`src/rtl/seq_pkg.sv`:
```
// Shared types and constants for the control sequencer.
// The step-wait state is only reachable when SEQ_SINGLE_STEP_EN is defined.
package seq_pkg;

    typedef enum logic [2:0] {
        S_IDLE      = 3'd0,
        S_FETCH     = 3'd1,
        S_EXEC      = 3'd2,
        S_HALTED    = 3'd3,
        S_STEP_WAIT = 3'd4
    } state_t;

    localparam int IR_W     = 9;
    localparam int IR_CLASS = 8;   // 0 = ALU op, 1 = control op
    localparam int IR_OP_HI = 7;
    localparam int IR_OP_LO = 5;
    localparam int IR_TG_HI = 4;   // jump target field
    localparam int IR_TG_LO = 0;
    localparam int IR_RA_HI = 3;   // register select field
    localparam int IR_RA_LO = 0;

    localparam logic [2:0] OP_ST   = 3'b000;
    localparam logic [2:0] OP_JMP  = 3'b001;
    localparam logic [2:0] OP_JC   = 3'b010;
    localparam logic [2:0] OP_JNC  = 3'b011;
    localparam logic [2:0] OP_HALT = 3'b100;

endpackage

```
`src/rtl/seq_pc.sv`:
```
// Program counter: load has priority over increment; increment wraps at 2^PC_W.
module seq_pc #(
    parameter int PC_W = 5
) (
    input  logic            clk,
    input  logic            nReset,
    input  logic            inc,
    input  logic            load,
    input  logic [PC_W-1:0] load_val,
    output logic [PC_W-1:0] pc
);

    // PC register with load/increment
    always_ff @(posedge clk or negedge nReset) begin
        if (!nReset) begin
            pc <= '0;
        end else if (load) begin
            pc <= load_val;
        end else if (inc) begin
            pc <= pc + PC_W'(1);
        end
    end

endmodule

```
`src/rtl/ctrl_sequencer.sv`:
```
// Two-cycle fetch/execute sequencer for a small accumulator datapath.
// Optional single-step mode is enabled by defining SEQ_SINGLE_STEP_EN.
//
// state       | meaning
// ------------+-------------------------------------------------------
// S_IDLE      | after reset, waiting for start
// S_FETCH     | IR captured from instr at the end of this cycle
// S_EXEC      | IR decoded, enables driven for this one cycle, PC updated
// S_HALTED    | HALT executed, PC held, waiting for start to resume
// S_STEP_WAIT | single-step only: instruction done, waiting for step_req
module ctrl_sequencer
    import seq_pkg::*;
#(
    parameter int PC_W = 5,
    parameter int RA_W = 4
) (
    input  logic            clk,
    input  logic            nReset,
    input  logic            start,
    input  logic [8:0]      instr,
    input  logic            cy,
`ifdef SEQ_SINGLE_STEP_EN
    input  logic            step_mode,
    input  logic            step_req,
    output logic            step_ack,
`endif
    output logic [PC_W-1:0] pc_addr,
    output logic [RA_W-1:0] reg_addr,
    output logic [2:0]      alu_code,
    output logic            reg_ce,
    output logic            cy_ce,
    output logic            a_ce,
    output logic            busy,
    output logic            halted
);

    state_t          state_q, state_d;
    logic [IR_W-1:0] ir_q;
    logic            pc_inc, pc_load;
    logic [2:0]      op;
    logic [PC_W-1:0] target;
    state_t          exec_next;

    assign op     = ir_q[IR_OP_HI:IR_OP_LO];
    assign target = PC_W'(ir_q[IR_TG_HI:IR_TG_LO]);

    seq_pc #(.PC_W(PC_W)) u_pc (
        .clk      (clk),
        .nReset   (nReset),
        .inc      (pc_inc),
        .load     (pc_load),
        .load_val (target),
        .pc       (pc_addr)
    );

    // State register
    always_ff @(posedge clk or negedge nReset) begin
        if (!nReset) begin
            state_q <= S_IDLE;
        end else begin
            state_q <= state_d;
        end
    end

    // Instruction register, loaded only in FETCH
    always_ff @(posedge clk or negedge nReset) begin
        if (!nReset) begin
            ir_q <= '0;
        end else if (state_q == S_FETCH) begin
            ir_q <= instr;
        end
    end

`ifdef SEQ_SINGLE_STEP_EN
    assign exec_next = step_mode ? S_STEP_WAIT : S_FETCH;
    assign step_ack  = (state_q == S_EXEC) && step_mode;
`else
    assign exec_next = S_FETCH;
`endif

    // Next-state and decode; enables are only ever asserted in EXEC
    always_comb begin
        state_d  = state_q;
        pc_inc   = 1'b0;
        pc_load  = 1'b0;
        reg_ce   = 1'b0;
        cy_ce    = 1'b0;
        a_ce     = 1'b0;
        alu_code = '0;
        reg_addr = '0;
        busy     = (state_q == S_FETCH) || (state_q == S_EXEC);
        halted   = (state_q == S_HALTED);
        case (state_q)
            S_IDLE, S_HALTED: begin
                if (start) state_d = S_FETCH;
            end
            S_FETCH: begin
                state_d = S_EXEC;
            end
            S_EXEC: begin
                state_d = exec_next;
                if (!ir_q[IR_CLASS]) begin
                    alu_code = op;
                    reg_addr = RA_W'(ir_q[IR_RA_HI:IR_RA_LO]);
                    a_ce     = 1'b1;
                    cy_ce    = 1'b1;
                    pc_inc   = 1'b1;
                end else begin
                    case (op)
                        OP_ST: begin
                            reg_addr = RA_W'(ir_q[IR_RA_HI:IR_RA_LO]);
                            reg_ce   = 1'b1;
                            pc_inc   = 1'b1;
                        end
                        OP_JMP:  pc_load = 1'b1;
                        OP_JC: begin
                            pc_load = cy;
                            pc_inc  = !cy;
                        end
                        OP_JNC: begin
                            pc_load = !cy;
                            pc_inc  = cy;
                        end
                        OP_HALT: begin
                            pc_inc  = 1'b1;
                            state_d = S_HALTED;
                        end
                        default: pc_inc = 1'b1;
                    endcase
                end
            end
`ifdef SEQ_SINGLE_STEP_EN
            S_STEP_WAIT: begin
                if (!step_mode || step_req) state_d = S_FETCH;
            end
`endif
            default: state_d = S_IDLE;
        endcase
    end

endmodule

```
`config.mk`:
```
export PLATFORM = asap7
export DESIGN_NAME = ctrl_sequencer
export DESIGN_NICKNAME = d
export VERILOG_FILES = /design/src/rtl/seq_pkg.sv /design/src/rtl/seq_pc.sv /design/src/rtl/ctrl_sequencer.sv
export SDC_FILE = /design/constraint.sdc
export NUM_CORES = 1
export LEC_CHECK = 0
export BUFFER_PORTS_ARGS = -buffer_cell BUFx2_ASAP7_75t_R
export CAP_MARGIN = 25
export CORE_MARGIN = 3
export CORE_UTILIZATION = 26
export CORNER = WC
export CTS_BUF_LIST = BUFx2_ASAP7_75t_R BUFx4_ASAP7_75t_R BUFx8_ASAP7_75t_R
export CTS_CLUSTER_SIZE = 16
export DETAILED_ROUTE_END_ITERATION = 6
export GPL_TIMING_DRIVEN = 0
export HOLD_SLACK_MARGIN = 10.0
export PLACE_DENSITY_LB_ADDON = 0.08
export SKIP_CTS_REPAIR_TIMING = 1
export SLEW_MARGIN = 20
export SYNTH_ARGS = -nofsm -noshare
export SYNTH_HDL_FRONTEND = slang
export SYNTH_HIERARCHICAL = 1
export SYNTH_MINIMUM_KEEP_SIZE = 0
export SYNTH_SLANG_ARGS = --single-unit
```
`constraint.sdc`:
```
# times in ps, capacitances in fF
create_clock -name clk -period 550 [get_ports clk]
set_input_delay 55 -clock clk [delete_from_list [all_inputs] [get_ports clk]]
set_output_delay 55 -clock clk [all_outputs]
set_load 0.5 [all_outputs]
```
`asap7_excerpts/config.mk`:
```
# Some lines of asap7/config.mk
# A value set with ?= is a default, which the design's own settings replace.
export DONT_USE_CELLS          = *x1p*_ASAP7* *xp*_ASAP7*
export DONT_USE_CELLS          += SDF* ICG*
export MIN_ROUTING_LAYER       ?= M2
export MIN_CLK_ROUTING_LAYER   ?= M4
export MAX_ROUTING_LAYER       ?= M7
```
`asap7_excerpts/tech.lef`:
```
# Some lines of asap7/lef/asap7_tech_1x_201209.lef
LAYER M2
  TYPE ROUTING ;
  DIRECTION HORIZONTAL ;
  WIDTH 0.018 ;
  PITCH 0.045 0.036 ;
END M2
LAYER M3
  TYPE ROUTING ;
  DIRECTION VERTICAL ;
  PITCH 0.036 ;
  WIDTH 0.018 ;
END M3
LAYER M4
  TYPE ROUTING ;
  DIRECTION HORIZONTAL ;
  PITCH 0.048 ;
  WIDTH 0.024 ;
END M4
LAYER M5
  TYPE ROUTING ;
  DIRECTION VERTICAL ;
  PITCH 0.048 ;
  WIDTH 0.024 ;
END M5
LAYER M6
  TYPE ROUTING ;
  DIRECTION HORIZONTAL ;
  PITCH 0.064 ;
  WIDTH 0.032 ;
END M6
LAYER M7
  TYPE ROUTING ;
  DIRECTION VERTICAL ;
  PITCH 0.064 ;
  WIDTH 0.032 ;
  TYPE ROUTING ;
  DIRECTION VERTICAL ;
END M7
# Some lines of asap7/lef/asap7sc7p5t_28_R_1x_220121a.lef
SITE asap7sc7p5t
  CLASS CORE ;
  SIZE 0.054 BY 0.270 ;
END asap7sc7p5t
```
`asap7_excerpts/setRC.tcl`:
```
# Some lines of asap7/setRC.tcl
# kohm/um and fF/um, for estimates until the routed wires are extracted.
set_layer_rc -layer M2 -resistance 4.62311E-02 -capacitance 1.84542E-01
set_layer_rc -layer M3 -resistance 3.63251E-02 -capacitance 1.53955E-01
set_layer_rc -layer M4 -resistance 2.03083E-02 -capacitance 1.89434E-01
set_layer_rc -layer M5 -resistance 1.93005E-02 -capacitance 1.71593E-01
set_layer_rc -layer M6 -resistance 1.18619E-02 -capacitance 1.76146E-01
set_layer_rc -layer M7 -resistance 1.25311E-02 -capacitance 1.47030E-01
set_wire_rc -signal -resistance 3.23151E-02 -capacitance 1.73323E-01
set_wire_rc -clock -resistance 5.13971E-02 -capacitance 1.44549E-01
```
`asap7_excerpts/cells.lib`:
```
/* Parts of the Liberty data used for synthesis and timing (excerpt, values as in the source). It
   holds, for a selection of cell families, the type with the most total area after synthesis of the
   first run. It also covers part of the worst setup path after layout of the first run. Some of
   that path's arcs have their delay table, with only the index points near the path's slews and
   loads. Where several tables fit an arc's edges, the slowest sets its delay; tables that set no
   delay on this path are left out. Further tables are examples, with their first few index points
   only. Units and nominal conditions, the same in each file, are given once. Other cells,
   attributes and tables are omitted. */
/* asap7/lib/NLDM/asap7sc7p5t_AO_RVT_SS_nldm_211120.lib.gz */
library (asap7sc7p5t_AO_RVT_SS_nldm_211120) {
  delay_model : table_lookup;
  capacitive_load_unit (1,ff);
  leakage_power_unit : "1pW";
  time_unit : "1ps";
  voltage_unit : "1V";
  nom_temperature : 100;
  nom_voltage : 0.63;
  operating_conditions (PVT_0P63V_100C) {
    process : 1;
    temperature : 100;
    voltage : 0.63;
  }
  lu_table_template (delay_template_7x7_x1) {
    variable_1 : input_net_transition;
    variable_2 : total_output_net_capacitance;
  }
  cell (AO21x1_ASAP7_75t_R) {
    area : 0.08748;
    leakage_power () {
      value : 1595.57;
    }
    pin (Y) {
      direction : output;
      function : "(A1 * A2) + (B)";
    }
    pin (A1) {
      direction : input;
      capacitance : 0.514506;
    }
    pin (A2) {
      direction : input;
      capacitance : 0.528252;
    }
    pin (B) {
      direction : input;
      capacitance : 0.529141;
    }
  }
  cell (AO21x2_ASAP7_75t_R) {
    area : 0.10206;
    pin (Y) {
      direction : output;
      function : "(A1 * A2) + (B)";
      timing () {
        related_pin : "A2";
        timing_sense : positive_unate;
        timing_type : combinational;
        cell_rise (delay_template_7x7_x1) {
          index_1 ("10, 20, 40, 80");
          index_2 ("1.44, 2.88");
          values ( \
            "30.8623, 36.6639", \
            "34.1196, 39.844", \
            "40.4318, 46.1308", \
            "50.1129, 56.0026" \
          );
        }
      }
    }
    pin (A1) {
      direction : input;
      capacitance : 0.514953;
    }
    pin (A2) {
      direction : input;
      capacitance : 0.529686;
    }
    pin (B) {
      direction : input;
      capacitance : 0.530288;
    }
  }
}
/* asap7/lib/NLDM/asap7sc7p5t_INVBUF_RVT_SS_nldm_220122.lib.gz */
library (asap7sc7p5t_INVBUF_RVT_SS_nldm_211120) {
  lu_table_template (delay_template_7x7_x1) {
    variable_1 : input_net_transition;
    variable_2 : total_output_net_capacitance;
  }
  cell (INVx1_ASAP7_75t_R) {
    area : 0.04374;
    pin (Y) {
      direction : output;
      function : "!A";
      timing () {
        related_pin : "A";
        timing_sense : negative_unate;
        timing_type : combinational;
        cell_rise (delay_template_7x7_x1) {
          index_1 ("40, 80");
          index_2 ("2.88, 5.76");
          values ( \
            "36.9058, 55.3468", \
            "49.924, 70.5385" \
          );
        }
      }
    }
    pin (A) {
      direction : input;
      capacitance : 0.578766;
    }
  }
}
/* asap7/lib/NLDM/asap7sc7p5t_OA_RVT_SS_nldm_211120.lib.gz */
library (asap7sc7p5t_OA_RVT_SS_nldm_211120) {
  lu_table_template (delay_template_7x7_x1) {
    variable_1 : input_net_transition;
    variable_2 : total_output_net_capacitance;
  }
  cell (OA31x2_ASAP7_75t_R) {
    area : 0.2187;
    pin (Y) {
      direction : output;
      function : "(A1 * B1) + (A2 * B1) + (A3 * B1)";
      timing () {
        related_pin : "B1";
        timing_sense : positive_unate;
        timing_type : combinational;
        when : "(A1 * !A2 * !A3)";
        cell_rise (delay_template_7x7_x1) {
          index_1 ("10, 20, 40");
          index_2 ("2.88, 5.76");
          values ( \
            "47.8274, 58.5283", \
            "50.5029, 61.2052", \
            "55.7572, 66.4753" \
          );
        }
      }
    }
    pin (A1) {
      direction : input;
      capacitance : 0.82115;
    }
    pin (A2) {
      direction : input;
      capacitance : 0.825409;
    }
    pin (A3) {
      direction : input;
      capacitance : 1.00409;
    }
    pin (B1) {
      direction : input;
      capacitance : 0.466158;
    }
  }
}
/* asap7/lib/NLDM/asap7sc7p5t_SEQ_RVT_SS_nldm_220123.lib */
library (asap7sc7p5t_SEQ_RVT_SS_nldm_220123) {
  lu_table_template (delay_template_7x7) {
    variable_1 : input_net_transition;
    variable_2 : total_output_net_capacitance;
  }
  power_lut_template (passive_power_template_7x1) {
    variable_1 : input_transition_time;
  }
  cell (DFFASRHQNx1_ASAP7_75t_R) {
    area : 0.37908;
    leakage_power () {
      value : 4004.39;
    }
    pin (QN) {
      direction : output;
      function : "IQN";
      timing () {
        related_pin : "CLK";
        timing_sense : non_unate;
        timing_type : rising_edge;
        cell_fall (delay_template_7x7) {
          index_1 ("40, 80, 160");
          index_2 ("2.88, 5.76");
          values ( \
            "116.347, 136.878", \
            "127.4, 147.952", \
            "143.06, 163.615" \
          );
        }
      }
    }
    pin (CLK) {
      direction : input;
      capacitance : 0.433982;
      internal_power () {
        when : "(!D * !RESETN * !SETN * !QN)";
        rise_power (passive_power_template_7x1) {
          index_1 ("5, 10");
          values ( \
            "0.212268, 0.210696" \
          );
        }
      }
    }
    pin (D) {
      direction : input;
      capacitance : 0.527811;
    }
    pin (RESETN) {
      direction : input;
      capacitance : 0.704025;
    }
    pin (SETN) {
      direction : input;
      capacitance : 1.02641;
    }
    ff (IQN,IQNN) {
      clear : "!SETN";
      clocked_on : "CLK";
      next_state : "!D";
      preset : "!RESETN";
    }
  }
}
/* asap7/lib/NLDM/asap7sc7p5t_SIMPLE_RVT_SS_nldm_211120.lib.gz */
library (asap7sc7p5t_SIMPLE_RVT_SS_nldm_211120) {
  lu_table_template (delay_template_7x7_x1) {
    variable_1 : input_net_transition;
    variable_2 : total_output_net_capacitance;
  }
  cell (AND2x2_ASAP7_75t_R) {
    area : 0.08748;
    pin (Y) {
      direction : output;
      function : "(A * B)";
      timing () {
        related_pin : "B";
        timing_sense : positive_unate;
        timing_type : combinational;
        cell_rise (delay_template_7x7_x1) {
          index_1 ("40, 80");
          index_2 ("1.44, 2.88");
          values ( \
            "39.1545, 44.7979", \
            "48.3686, 54.1786" \
          );
        }
      }
    }
    pin (A) {
      direction : input;
      capacitance : 0.447496;
    }
    pin (B) {
      direction : input;
      capacitance : 0.490388;
    }
  }
  cell (AND3x1_ASAP7_75t_R) {
    area : 0.08748;
    leakage_power () {
      value : 1507.8;
    }
    pin (Y) {
      direction : output;
      function : "(A * B * C)";
    }
    pin (A) {
      direction : input;
      capacitance : 0.548668;
    }
    pin (B) {
      direction : input;
      capacitance : 0.511133;
    }
    pin (C) {
      direction : input;
      capacitance : 0.510343;
    }
  }
  cell (XNOR2x1_ASAP7_75t_R) {
    area : 0.17496;
    pin (Y) {
      direction : output;
      function : "(A * B) + (!A * !B)";
      timing () {
        related_pin : "B";
        timing_sense : positive_unate;
        timing_type : combinational;
        when : "A";
        cell_rise (delay_template_7x7_x1) {
          index_1 ("10, 20, 40");
          index_2 ("0.72, 1.44, 2.88");
          values ( \
            "29.1746, 32.4205, 38.011", \
            "31.7014, 34.9456, 40.5336", \
            "36.5161, 39.725, 45.3417" \
          );
        }
      }
    }
    pin (A) {
      direction : input;
      capacitance : 1.3931;
    }
    pin (B) {
      direction : input;
      capacitance : 1.40192;
    }
  }
}
```
== Yosys cells after proc, flatten, opt, wreduce, memory -nomap -nowiden ==
Cells that the tools add are included.

* Shift operators: 0
* $add $sub $neg: 1
* Mux-type cells: 22
* Reductions and logical operators: 6
* Bitwise gates (word level): 0
* Multiply operators: 0
* Equal/unequal tests: 8
* Divide/modulo/power cells: 0
* $lt $le $gt $ge: 0

{| class="wikitable"
|+ Operators with widths
! kind !! number
|-
| $eq A3 B2 Y1 const B || 4
|-
| $mux W4 || 3
|-
| $mux W5 || 2
|-
| $mux W1 || 9
|-
| $mux W3 || 3
|-
| $pmux W3 S3 || 1
|-
| $eq A3 B1 Y1 const B || 2
|-
| $logic_not A3 Y1 || 2
|-
| $pmux W1 S3 || 2
|-
| $add A5 B1 Y5 const B || 1
|-
| $mux W2 || 2
|-
| $eq A3 B3 Y1 const B || 1
|-
| $ne A2 B2 Y1 const B || 1
|-
| $reduce_bool A2 Y1 || 1
|-
| $reduce_or A2 Y1 || 1
|-
| $logic_not A1 Y1 || 1
|-
| $logic_or A1 B1 Y1 || 1
|}

* Memory bits (writable): 0
* Output and inout bits: 17
* Bits in latches: 0
* Bits of input ports: 13
* Memory bits (read-only): 0
* Memories: 0
* Bits in registers: 17
* Logic and storage cells: 40

== Depth between registers and ports, before layout ==
Gate-level depths: netlist of the first run.

* Depth in word-level cells: 6
* Depth in mapped cells: 7
* Depth with buffers taken out: 7

== By module ==
Netlist of the first run, hierarchy kept.

{| class="wikitable"
|+ By module, submodules not included
! module !! instances !! cells each !! sequential area each (um^2) !! area each (um^2)
|-
| ctrl_sequencer || 1 || 72 || 4.170 || 10.046
|-
| seq_pc || 1 || 31 || 1.895 || 4.607
|}

== Worst setup path after synthesis of the first run ==
OpenSTA, ideal clock, no wires.

* Path type: reg-to-reg
* Start: reg ir_q[5]
* End: reg u_pc.pc[4]
* Clock period less this slack: 412.3 ps
* Library setup time: 34.0 ps
* Buffers on the path: 0
* Stages on the path, launching flop included: 7
* Arrival time: 378.3 ps
* Slack: 137.7 ps
* Data required time: 516.0 ps
* Cells stage by stage: DFFASRHQNx1 -> INVx1 -> AND3x1 -> OA31x2 -> AND5x2 -> XNOR2x1 -> AO21x2

* Cells in the longest elaborated chain, start to end: 5
* Elaborated cells on any way between the ends: 11
* Classes of those cells: eq/ne (3); mux (7); reduce/logical (1)

{| class="wikitable"
|+ RTL lines
! element !! RTL line !! RTL
|-
| from (decl) || ctrl_sequencer.sv:38 || <nowiki>logic [IR_W-1:0] ir_q;</nowiki>
|-
| from (signal assigned) || ctrl_sequencer.sv:70 || <nowiki>ir_q <= instr;</nowiki>
|-
| $eq A3 B2 Y1 / $eq A3 B1 Y1 (equally long branches) || ctrl_sequencer.sv:109 || <nowiki>case (op)</nowiki>
|-
| $pmux W1 S3 (*) || ctrl_sequencer.sv:109 ||
|-
| $mux W1 (*) || ctrl_sequencer.sv:102 || <nowiki>if (!ir_q[IR_CLASS]) begin</nowiki>
|-
| $mux W1 (*) || ctrl_sequencer.sv:93 || <nowiki>case (state_q)</nowiki>
|-
| named net pc_inc || ctrl_sequencer.sv:39 || <nowiki>logic pc_inc, pc_load;</nowiki>
|-
| $reduce_bool A2 Y1 (no line) (*) || - ||
|-
| to (signal assigned) || seq_pc.sv:18 || <nowiki>pc <= load_val;</nowiki>
|-
| to (signal assigned) || seq_pc.sv:20 || <nowiki>pc <= pc + PC_W'(1);</nowiki>
|-
| to (decl) || seq_pc.sv:10 || <nowiki>output logic [PC_W-1:0] pc</nowiki>
|}

The timed path passes the listed nets; every way through them passes the cells marked *.
A chain may end at the register's enable or synchronous reset.

== Worst setup path in the final report of the first run ==
* Start: reg state_q[1]
* End: reg u_pc.pc[4]

* Cells in the longest elaborated chain, start to end: 3
* Elaborated cells on any way between the ends: 5
* Classes of those cells: eq/ne (1); mux (3); reduce/logical (1)

{| class="wikitable"
|+ RTL lines
! element !! RTL line !! RTL
|-
| from (decl) || ctrl_sequencer.sv:37 || <nowiki>state_t state_q, state_d;</nowiki>
|-
| from (signal assigned) || ctrl_sequencer.sv:61 || <nowiki>state_q <= state_d;</nowiki>
|-
| $eq A3 B2 Y1 || ctrl_sequencer.sv:93 ||
|-
| $mux W1 || ctrl_sequencer.sv:93 ||
|-
| named net pc_inc || ctrl_sequencer.sv:39 ||
|-
| $reduce_bool A2 Y1 (no line) || - ||
|}

The timed path passes the listed nets, and every way through them passes these cells.

== Cells and area after synthesis of the first run, for the excerpt's cell types ==
{| class="wikitable"
|+ Instances and area
! cell type !! number !! area (um^2)
|-
| DFFASRHQNx1 || 16 || 6.065
|-
| AO21x1 || 15 || 1.312
|-
| AND3x1 || 12 || 1.050
|-
| AND2x2 || 8 || 0.700
|-
| INVx1 || 13 || 0.569
|-
| XNOR2x1 || 3 || 0.525
|-
| OA31x2 || 1 || 0.219
|-
| AO21x2 || 2 || 0.204
|-
| types not in the excerpt (21) || 33 || 4.010
|-
| total || 103 || 14.653
|}

== Worst setup path after layout of the first run, arc by arc ==
Extracted parasitics: loads include the wires, and delays are computed at the effective capacitance, not at the whole load.

* Path type: reg-to-reg
* Launch clock arrival: 64.7 ps

{| class="wikitable"
|+ Arcs
! cell type !! timing arc !! transitions !! input wire delay (ps) !! input slew (ps) !! load capacitance (fF) !! arc delay (ps) !! output arrival (ps)
|-
| DFFASRHQNx1 || CLK -> QN || rise -> fall || 0.0 || 45.1 || 4.07 || 126.0 || 190.7
|-
| INVx1 || A -> Y || fall -> rise || 0.3 || 73.8 || 3.83 || 54.5 || 245.5
|-
| AND2x2 || B -> Y || rise -> rise || 0.2 || 71.6 || 0.50 || 42.7 || 288.4
|-
| OA31x2 || B1 -> Y || rise -> rise || 0.0 || 14.0 || 3.89 || 52.4 || 340.8
|-
| AND5x2 || E -> Y || rise -> rise || 0.7 || 39.1 || 1.62 || 66.2 || 407.7
|-
| XNOR2x1 || B -> Y || rise -> rise || 0.2 || 26.4 || 0.78 || 33.5 || 441.4
|-
| AO21x2 || A2 -> Y || rise -> rise || 0.1 || 32.5 || 0.57 || 34.6 || 476.1
|}

* Arrival time: 476.1 ps
* Data required time: 589.0 ps
* Slack: 112.8 ps

==> out/results.tsv, run 1 <==
stage	metric	value	unit
global_routing	grt_max_degree	17	
worst_setup_path	worstPathArrival	476	ps
clocking	cts_root_buf	BUFx2	
logic_synthesis	synthCells	103	
timing	post-route-min-period	437	ps
timing	slew_viol_final	0	
job	maxCapViolCount	0	
routing	drt_first_pass_iters	3	
worst_hold_path	min-delay-start	start	
worst_hold_path	hold_class	in -> reg	
layout	mostFrequentLayoutCells	BUFx2, DFFASRHQNx1, TIEHIx1, AO21x1, INVx1	
logic_synthesis	synth_ff_type	DFFASRHQNx1	
placement	post-dp-hpwl	291	µm
logic_synthesis	seq_area_frac_synth	41.4	%
global_routing	grt-busiest-layer	M2	
layout	final_common_cell	BUFx2	
placement	io_buffers	29	
power	p_leak	209	nW
routing	route.detailed.drc	0	
placement	globalplace.congestion	0.477	
floorplan	fp.dieArea	182	µm²
timing	tns	0	ps
logic_synthesis	synth_seq_cells	16	
timing	max_freq	2.29	GHz
layout	area_delta_synth_final	32.1	%
worst_setup_path	critical_path_class	reg -> reg	
timing	tightest_slew	114	ps
logic_synthesis	syn_avg_cell_area	0.142	µm²
logic_synthesis	synth_area	14.7	µm²
worst_hold_path	holdPathStages	2	
floorplan	fp.dieH	13.5	µm
routing	routed-wl-m4	56	µm
layout	fin_util	37.0	%
layout	drive_above_1_share	41.1	%
timing	skew	4.87	ps
routing	via_count	1005	
placement	dp_cells	198	
routing	avgViaCountPerCell	4.95	
logic_synthesis	synth_top_area_cell	DFFASRHQNx1	
worst_hold_path	holdPathEnd	state_q[0]	
routing	routed_wl	344	µm
global_routing	gr-usage-m2	4.26	%
layout	fin_cells	203	
clocking	cts_buffers	3	
worst_setup_path	required	589	ps
global_routing	m4_usage	2.18	%
floorplan	start_util	28.0	%
placement	place_ws	117	ps
clocking	ctsLongestPathBuffers	2	
routing	route.m3.wl	139	µm
worst_setup_path	rr_endpoint	u_pc/pc[4]	
timing	setup_ws	113	ps
floorplan	die_x	13.5	µm
status	status	finished clean	
timing	max_slew_margin	64.5	%
timing	finalSetupViolations	0	
routing	wl_per_cell	1.69	µm
placement	dpl_cell_area	18.9	µm²
layout	diodes	0	
clocking	clk_latency	65	ps
timing	hold_violations	0	
worst_setup_path	r2r_slack	113	ps
layout	design_area	19.4	µm²
routing	wl_m2	119	µm
logic_synthesis	synth_top_area_share	41.4	%
worst_setup_path	cp-start-kind	flip-flop	
logic_synthesis	yosysWarnings	33	
logic_synthesis	synth_async_sr_flop_share	100	%
clocking	h-tree-depth	1	
floorplan	num_rows	26	
layout	nets	165	
clocking	clkTransAtPathRegs	45	ps
global_routing	grt_overflow	0	
power	power_density	8090	nW/µm²
floorplan	io_pins	30	
timing	rsz0062_at_grt	false	
routing	drtIter0Drc	11	
worst_setup_path	r2r-start	state_q[1]	
clocking	tritoncts	built	
clocking	clock_sinks	16	
global_routing	grt_pass1_vias	989	
global_routing	grt_pass1_wl	520	µm
global_routing	use_m3	3.89	%
power	peakVddDrop	0.00106	V
routing	ant_nets	0	
worst_setup_path	worstSetupEndpointType	flip-flop	
worst_setup_path	worst-path-max-fanout	6	
timing	fin_crit_sh	79.5	%
logic_synthesis	synth.area.top_cells	DFFASRHQNx1, AO21x1, AND3x1, AND2x2, INVx1	
logic_synthesis	synth_cell_types	29	
floorplan	coreArea	52.3	µm²
worst_setup_path	ff2ff_path_depth	6	
global_routing	track_usage	2.35	%
## flip-flops by register name, summed over array words and instances, names as in the netlist
signal and cells:
state_q 2, ir_q 9, u_pc/pc 5
## area by class of cell
class,instances,area [µm²]
buffer,5,0.758
clock buffer,4,0.394
fill,287,33.0
inverter,18,1.08
multi-input combinational,62,6.66
sequential,16,6.07
tap,52,1.52
tie,16,0.700
timing repair buffer,30,2.19
## stage by stage
step | hold slack [ps] | total power [mW]
6_report | 14.2 | 0.157
5_1_grt | 11.0 | 0.164
4_1_cts | -5.70 | 0.159
3_5_place_dp | 78.3 | 0.141
3_3_place_gp | 78.0 | 0.141
2_1_floorplan | 26.8 | 0.123
## report_power, final
group | switching (mW) | leakage, nW | total, mW | internal [mW]
sequential | 0.0140 | 39.2 | 0.0615 | 0.0475
clock | 0.00870 | 6.13 | 0.0179 | 0.00915
combinational | 0.0372 | 164 | 0.0772 | 0.0399
total | 0.0599 | 209 | 0.157 | 0.0965
## how the worst max path moves through the flow
| stage | from | slack, ps | cells past startpoint | to |
|---|---|---|---|---|
| after detailed placement | ir_q[5] | 117 | 6 | u_pc/pc[4] |
| final | state_q[1] | 113 | 6 | u_pc/pc[4] |
| after CTS | state_q[1] | 110 | 5 | alu_code[2] |
| after floorplan | ir_q[5] | 138 | 6 | u_pc/pc[4] |
| after global routing | state_q[1] | 94 | 5 | alu_code[2] |
| after global placement | ir_q[5] | 116 | 6 | u_pc/pc[4] |
## Yosys cell counts, types with 2 or more instances
cell type / n
DFFASRHQNx1: 16
AO21x1: 15
INVx1: 13
AND3x1: 12
AND2x2: 8
NOR2x1: 6
INVx4: 3
NAND2x1: 3
XNOR2x1: 3
AO21x2: 2
BUFx12f: 2
BUFx2: 2
TIEHIx1: 2
## layer usage
layer	vias up	share of wire, %
M1	404	-
M2	529	35
M3	54	40
M4	18	16
M5	0	8.1
M6	0	0
M7	-	0
## cells by family after synthesis
logic type | after synthesis | synth area share [%]
AND/OR/NAND/NOR | 37 | 25.5
buffers and inverters | 23 | 12.5
AO/OA/AOI/OAI | 20 | 14.2
flip-flops | 16 | 41.4
XOR/XNOR | 5 | 5.77
other | 2 | 0.597
## worst max-delay path, stage by stage (launching register included)
cell         delay, ps
DFFASRHQNx1        126
INVx1               55
AND2x2              43
OA31x2              52
AND5x2              66
XNOR2x1             33
AO21x2              35
No activity file was read; power rests on OpenSTA's default activity.
==> run 2: changes to the inputs <==
==> constraint.sdc (replaced) <==
# times in ps, capacitances in fF
create_clock -name clk -period 430 [get_ports clk]
set_input_delay 43 -clock clk [delete_from_list [all_inputs] [get_ports clk]]
set_output_delay 43 -clock clk [all_outputs]
set_load 0.5 [all_outputs]
==> run 2 against run 1 <==
Net effect: sequential power grew 24%; cell count rose by 3.0%; design area grew 2.3%; clock skew rose by 0.85 ps; critical endpoint unchanged.
==> out/results.tsv, run 2 (synthesis results as in run 1) <==
stage	metric	value	unit	change
status	status	finished clean		unchanged
layout	drive_above_1_share	43.3	%	was 41.1%
timing	slew_viol_final	0		unchanged
global_routing	grt_max_degree	17		unchanged
worst_hold_path	holdPathStages	3		was 2
routing	drtIter0Drc	12		was 11
routing	wl_per_cell	1.66	µm	was 1.69 µm
timing	finalSetupViolations	0		unchanged
placement	dpl_cell_area	18.9	µm²	unchanged
layout	area_delta_synth_final	35.1	%	was 32.1%
global_routing	grt_overflow	0		unchanged
layout	final_common_cell	BUFx2		unchanged
floorplan	coreArea	52.3	µm²	unchanged
job	maxCapViolCount	0		unchanged
routing	ant_nets	0		unchanged
timing	post-route-min-period	412	ps	was 437 ps
placement	dp_cells	198		unchanged
timing	setup_ws	18.1	ps	was 113 ps
worst_setup_path	r2r_slack	18	ps	was 113 ps
timing	rsz0062_at_grt	false		unchanged
global_routing	grt_pass1_vias	989		unchanged
worst_setup_path	required	468	ps	was 589 ps
worst_hold_path	holdPathEnd	ir_q[7]		was state_q[0]
worst_setup_path	r2r-start	state_q[1]		unchanged
placement	globalplace.congestion	0.477		unchanged
routing	via_count	1031		was 1005
global_routing	track_usage	2.35	%	unchanged
power	power_density	10300	nW/µm²	was 8090 nW/µm²
worst_setup_path	worst-path-stages	6		unchanged
worst_setup_path	critical_path_class	reg -> reg		unchanged
clocking	cts_buffers	3		unchanged
timing	tns	0	ps	unchanged
timing	max_freq	2.43	GHz	was 2.29 GHz
layout	fin_cells	209		was 203
floorplan	fp.dieH	13.5	µm	unchanged
layout	mostFrequentLayoutCells	BUFx2, DFFASRHQNx1, TIEHIx1, AO21x1, INVx1		unchanged
placement	io_buffers	29		unchanged
worst_setup_path	worstPathArrival	450	ps	was 476 ps
worst_setup_path	worst-path-max-fanout	5		was 6
layout	fill_cells	290		was 287
worst_setup_path	crit_chain	INVx1, AND2x2, OA31x2, AND5x2, XNOR2x1, AO21x2		unchanged
clocking	cts_root_buf	BUFx2		unchanged
routing	avgViaCountPerCell	4.93		was 4.95
worst_setup_path	cp-start-kind	flip-flop		unchanged
placement	place_ws	-3.30	ps	was 117 ps
layout	nets	171		was 165
power	peakVddDrop	0.00144	V	was 0.00106 V
layout	fin_util	37.8	%	was 37.0%
timing	hold_violations	0		unchanged
timing	max_slew_margin	64.7	%	was 64.5%
clocking	clkTransAtPathRegs	46	ps	was 45 ps
layout	top_register	ir_q		unchanged
routing	drt_first_pass_iters	3		unchanged
power	p_leak	215	nW	was 209 nW
floorplan	die_x	13.5	µm	unchanged
placement	post-dp-hpwl	291	µm	unchanged
floorplan	start_util	28.0	%	unchanged
worst_hold_path	min-delay-start	instr[7]		was start
layout	design_area	19.8	µm²	was 19.4 µm²
timing	fin_crit_sh	95.8	%	was 79.5%
floorplan	io_pins	30		unchanged
layout	diodes	0		unchanged
clocking	tritoncts	built		unchanged
global_routing	grt_pass1_wl	520	µm	unchanged
timing	skew	5.72	ps	was 4.87 ps
worst_setup_path	slowest_stage	DFFASRHQNx1		unchanged
worst_setup_path	ff2ff_path_depth	6		unchanged
routing	route.detailed.drc	0		unchanged
timing	whs	18.8	ps	was 14.2 ps
layout	register_area	6.07	µm²	unchanged
layout	largest_reg_flops	9		unchanged
layout	multi_input_comb_area	6.66	µm²	unchanged
layout	top_regs	ir_q: 9 flops, u_pc/pc: 5 flops, state_q: 2 flops		unchanged
floorplan	fp.dieArea	182	µm²	unchanged
worst_setup_path	crit_family	flip-flops		unchanged
clocking	clk_latency	65	ps	about the same
clocking	clock_sinks	16		unchanged
worst_setup_path	worstSetupEndpointType	flip-flop		unchanged
worst_hold_path	hold_class	in -> reg		unchanged
routing	routed_wl	346	µm	was 344 µm
clocking	ctsLongestPathBuffers	2		unchanged
clocking	h-tree-depth	1		unchanged
worst_setup_path	rr_endpoint	u_pc/pc[4]		unchanged
timing	tightest_slew	113	ps	was 114 ps
worst_setup_path	cp_num_buf_inv	1		unchanged
worst_setup_path	slowest_delay	108	ps	was 126 ps
power	p_total	204	µW	was 157 µW
floorplan	num_rows	26		unchanged
[run 2: cell count changes in the layout (fill, tap and decap cells not counted)]
cell,delta
BUFx2,+6
[run 2: power breakdown]
group / internal [mW] / leakage (nW) / switching, mW / total, mW
combinational: 0.0540 / 170 / 0.0506 / 0.105
sequential: 0.0606 / 39.2 / 0.0157 / 0.0763
clock: 0.0117 / 6.13 / 0.0112 / 0.0229
total: 0.126 / 215 / 0.0774 / 0.204
[run 2: worst max path at each step]
stage / startpoint / to / slack [ps]
2_1_floorplan: ir_q[5] / u_pc/pc[4] / 18
3_3_place_gp: ir_q[5] / u_pc/pc[4] / -4
3_5_place_dp: ir_q[5] / u_pc/pc[4] / -3
4_1_cts: state_q[1] / u_pc/pc[4] / -10
5_1_grt: state_q[1] / u_pc/pc[4] / 9
6_report: state_q[1] / u_pc/pc[4] / 18
[run 2: area by class of cell]
type                       instances  share of cell area (%)
clock buffer                       4                    1.99
inverter                          18                    5.45
tie                               16                    3.53
buffer                             5                    3.83
multi-input combinational         62                    33.7
timing repair buffer              36                    13.3
tap                               52                    7.66
sequential                        16                    30.6
[run 2: layer usage]
metal  up-vias  part of all wire, %  wire length, µm  track usage (%)
M6           0                    0                0                0
M2         542                   34              117             4.26
M3          55                   42              146             3.89
M7           -                    0                0                0
M5           0                  7.2               25             1.38
M4          18                   16               56             2.18
M1         416                    -                -                -
[run 2: worst register-to-register path, delay by kind of cell (launching register included)]
family | cells | stage delay (ps)
simple gates | 2 | 109
flops | 1 | 108
compound gates | 2 | 87
buf+inv | 1 | 47
xor+xnor | 1 | 34
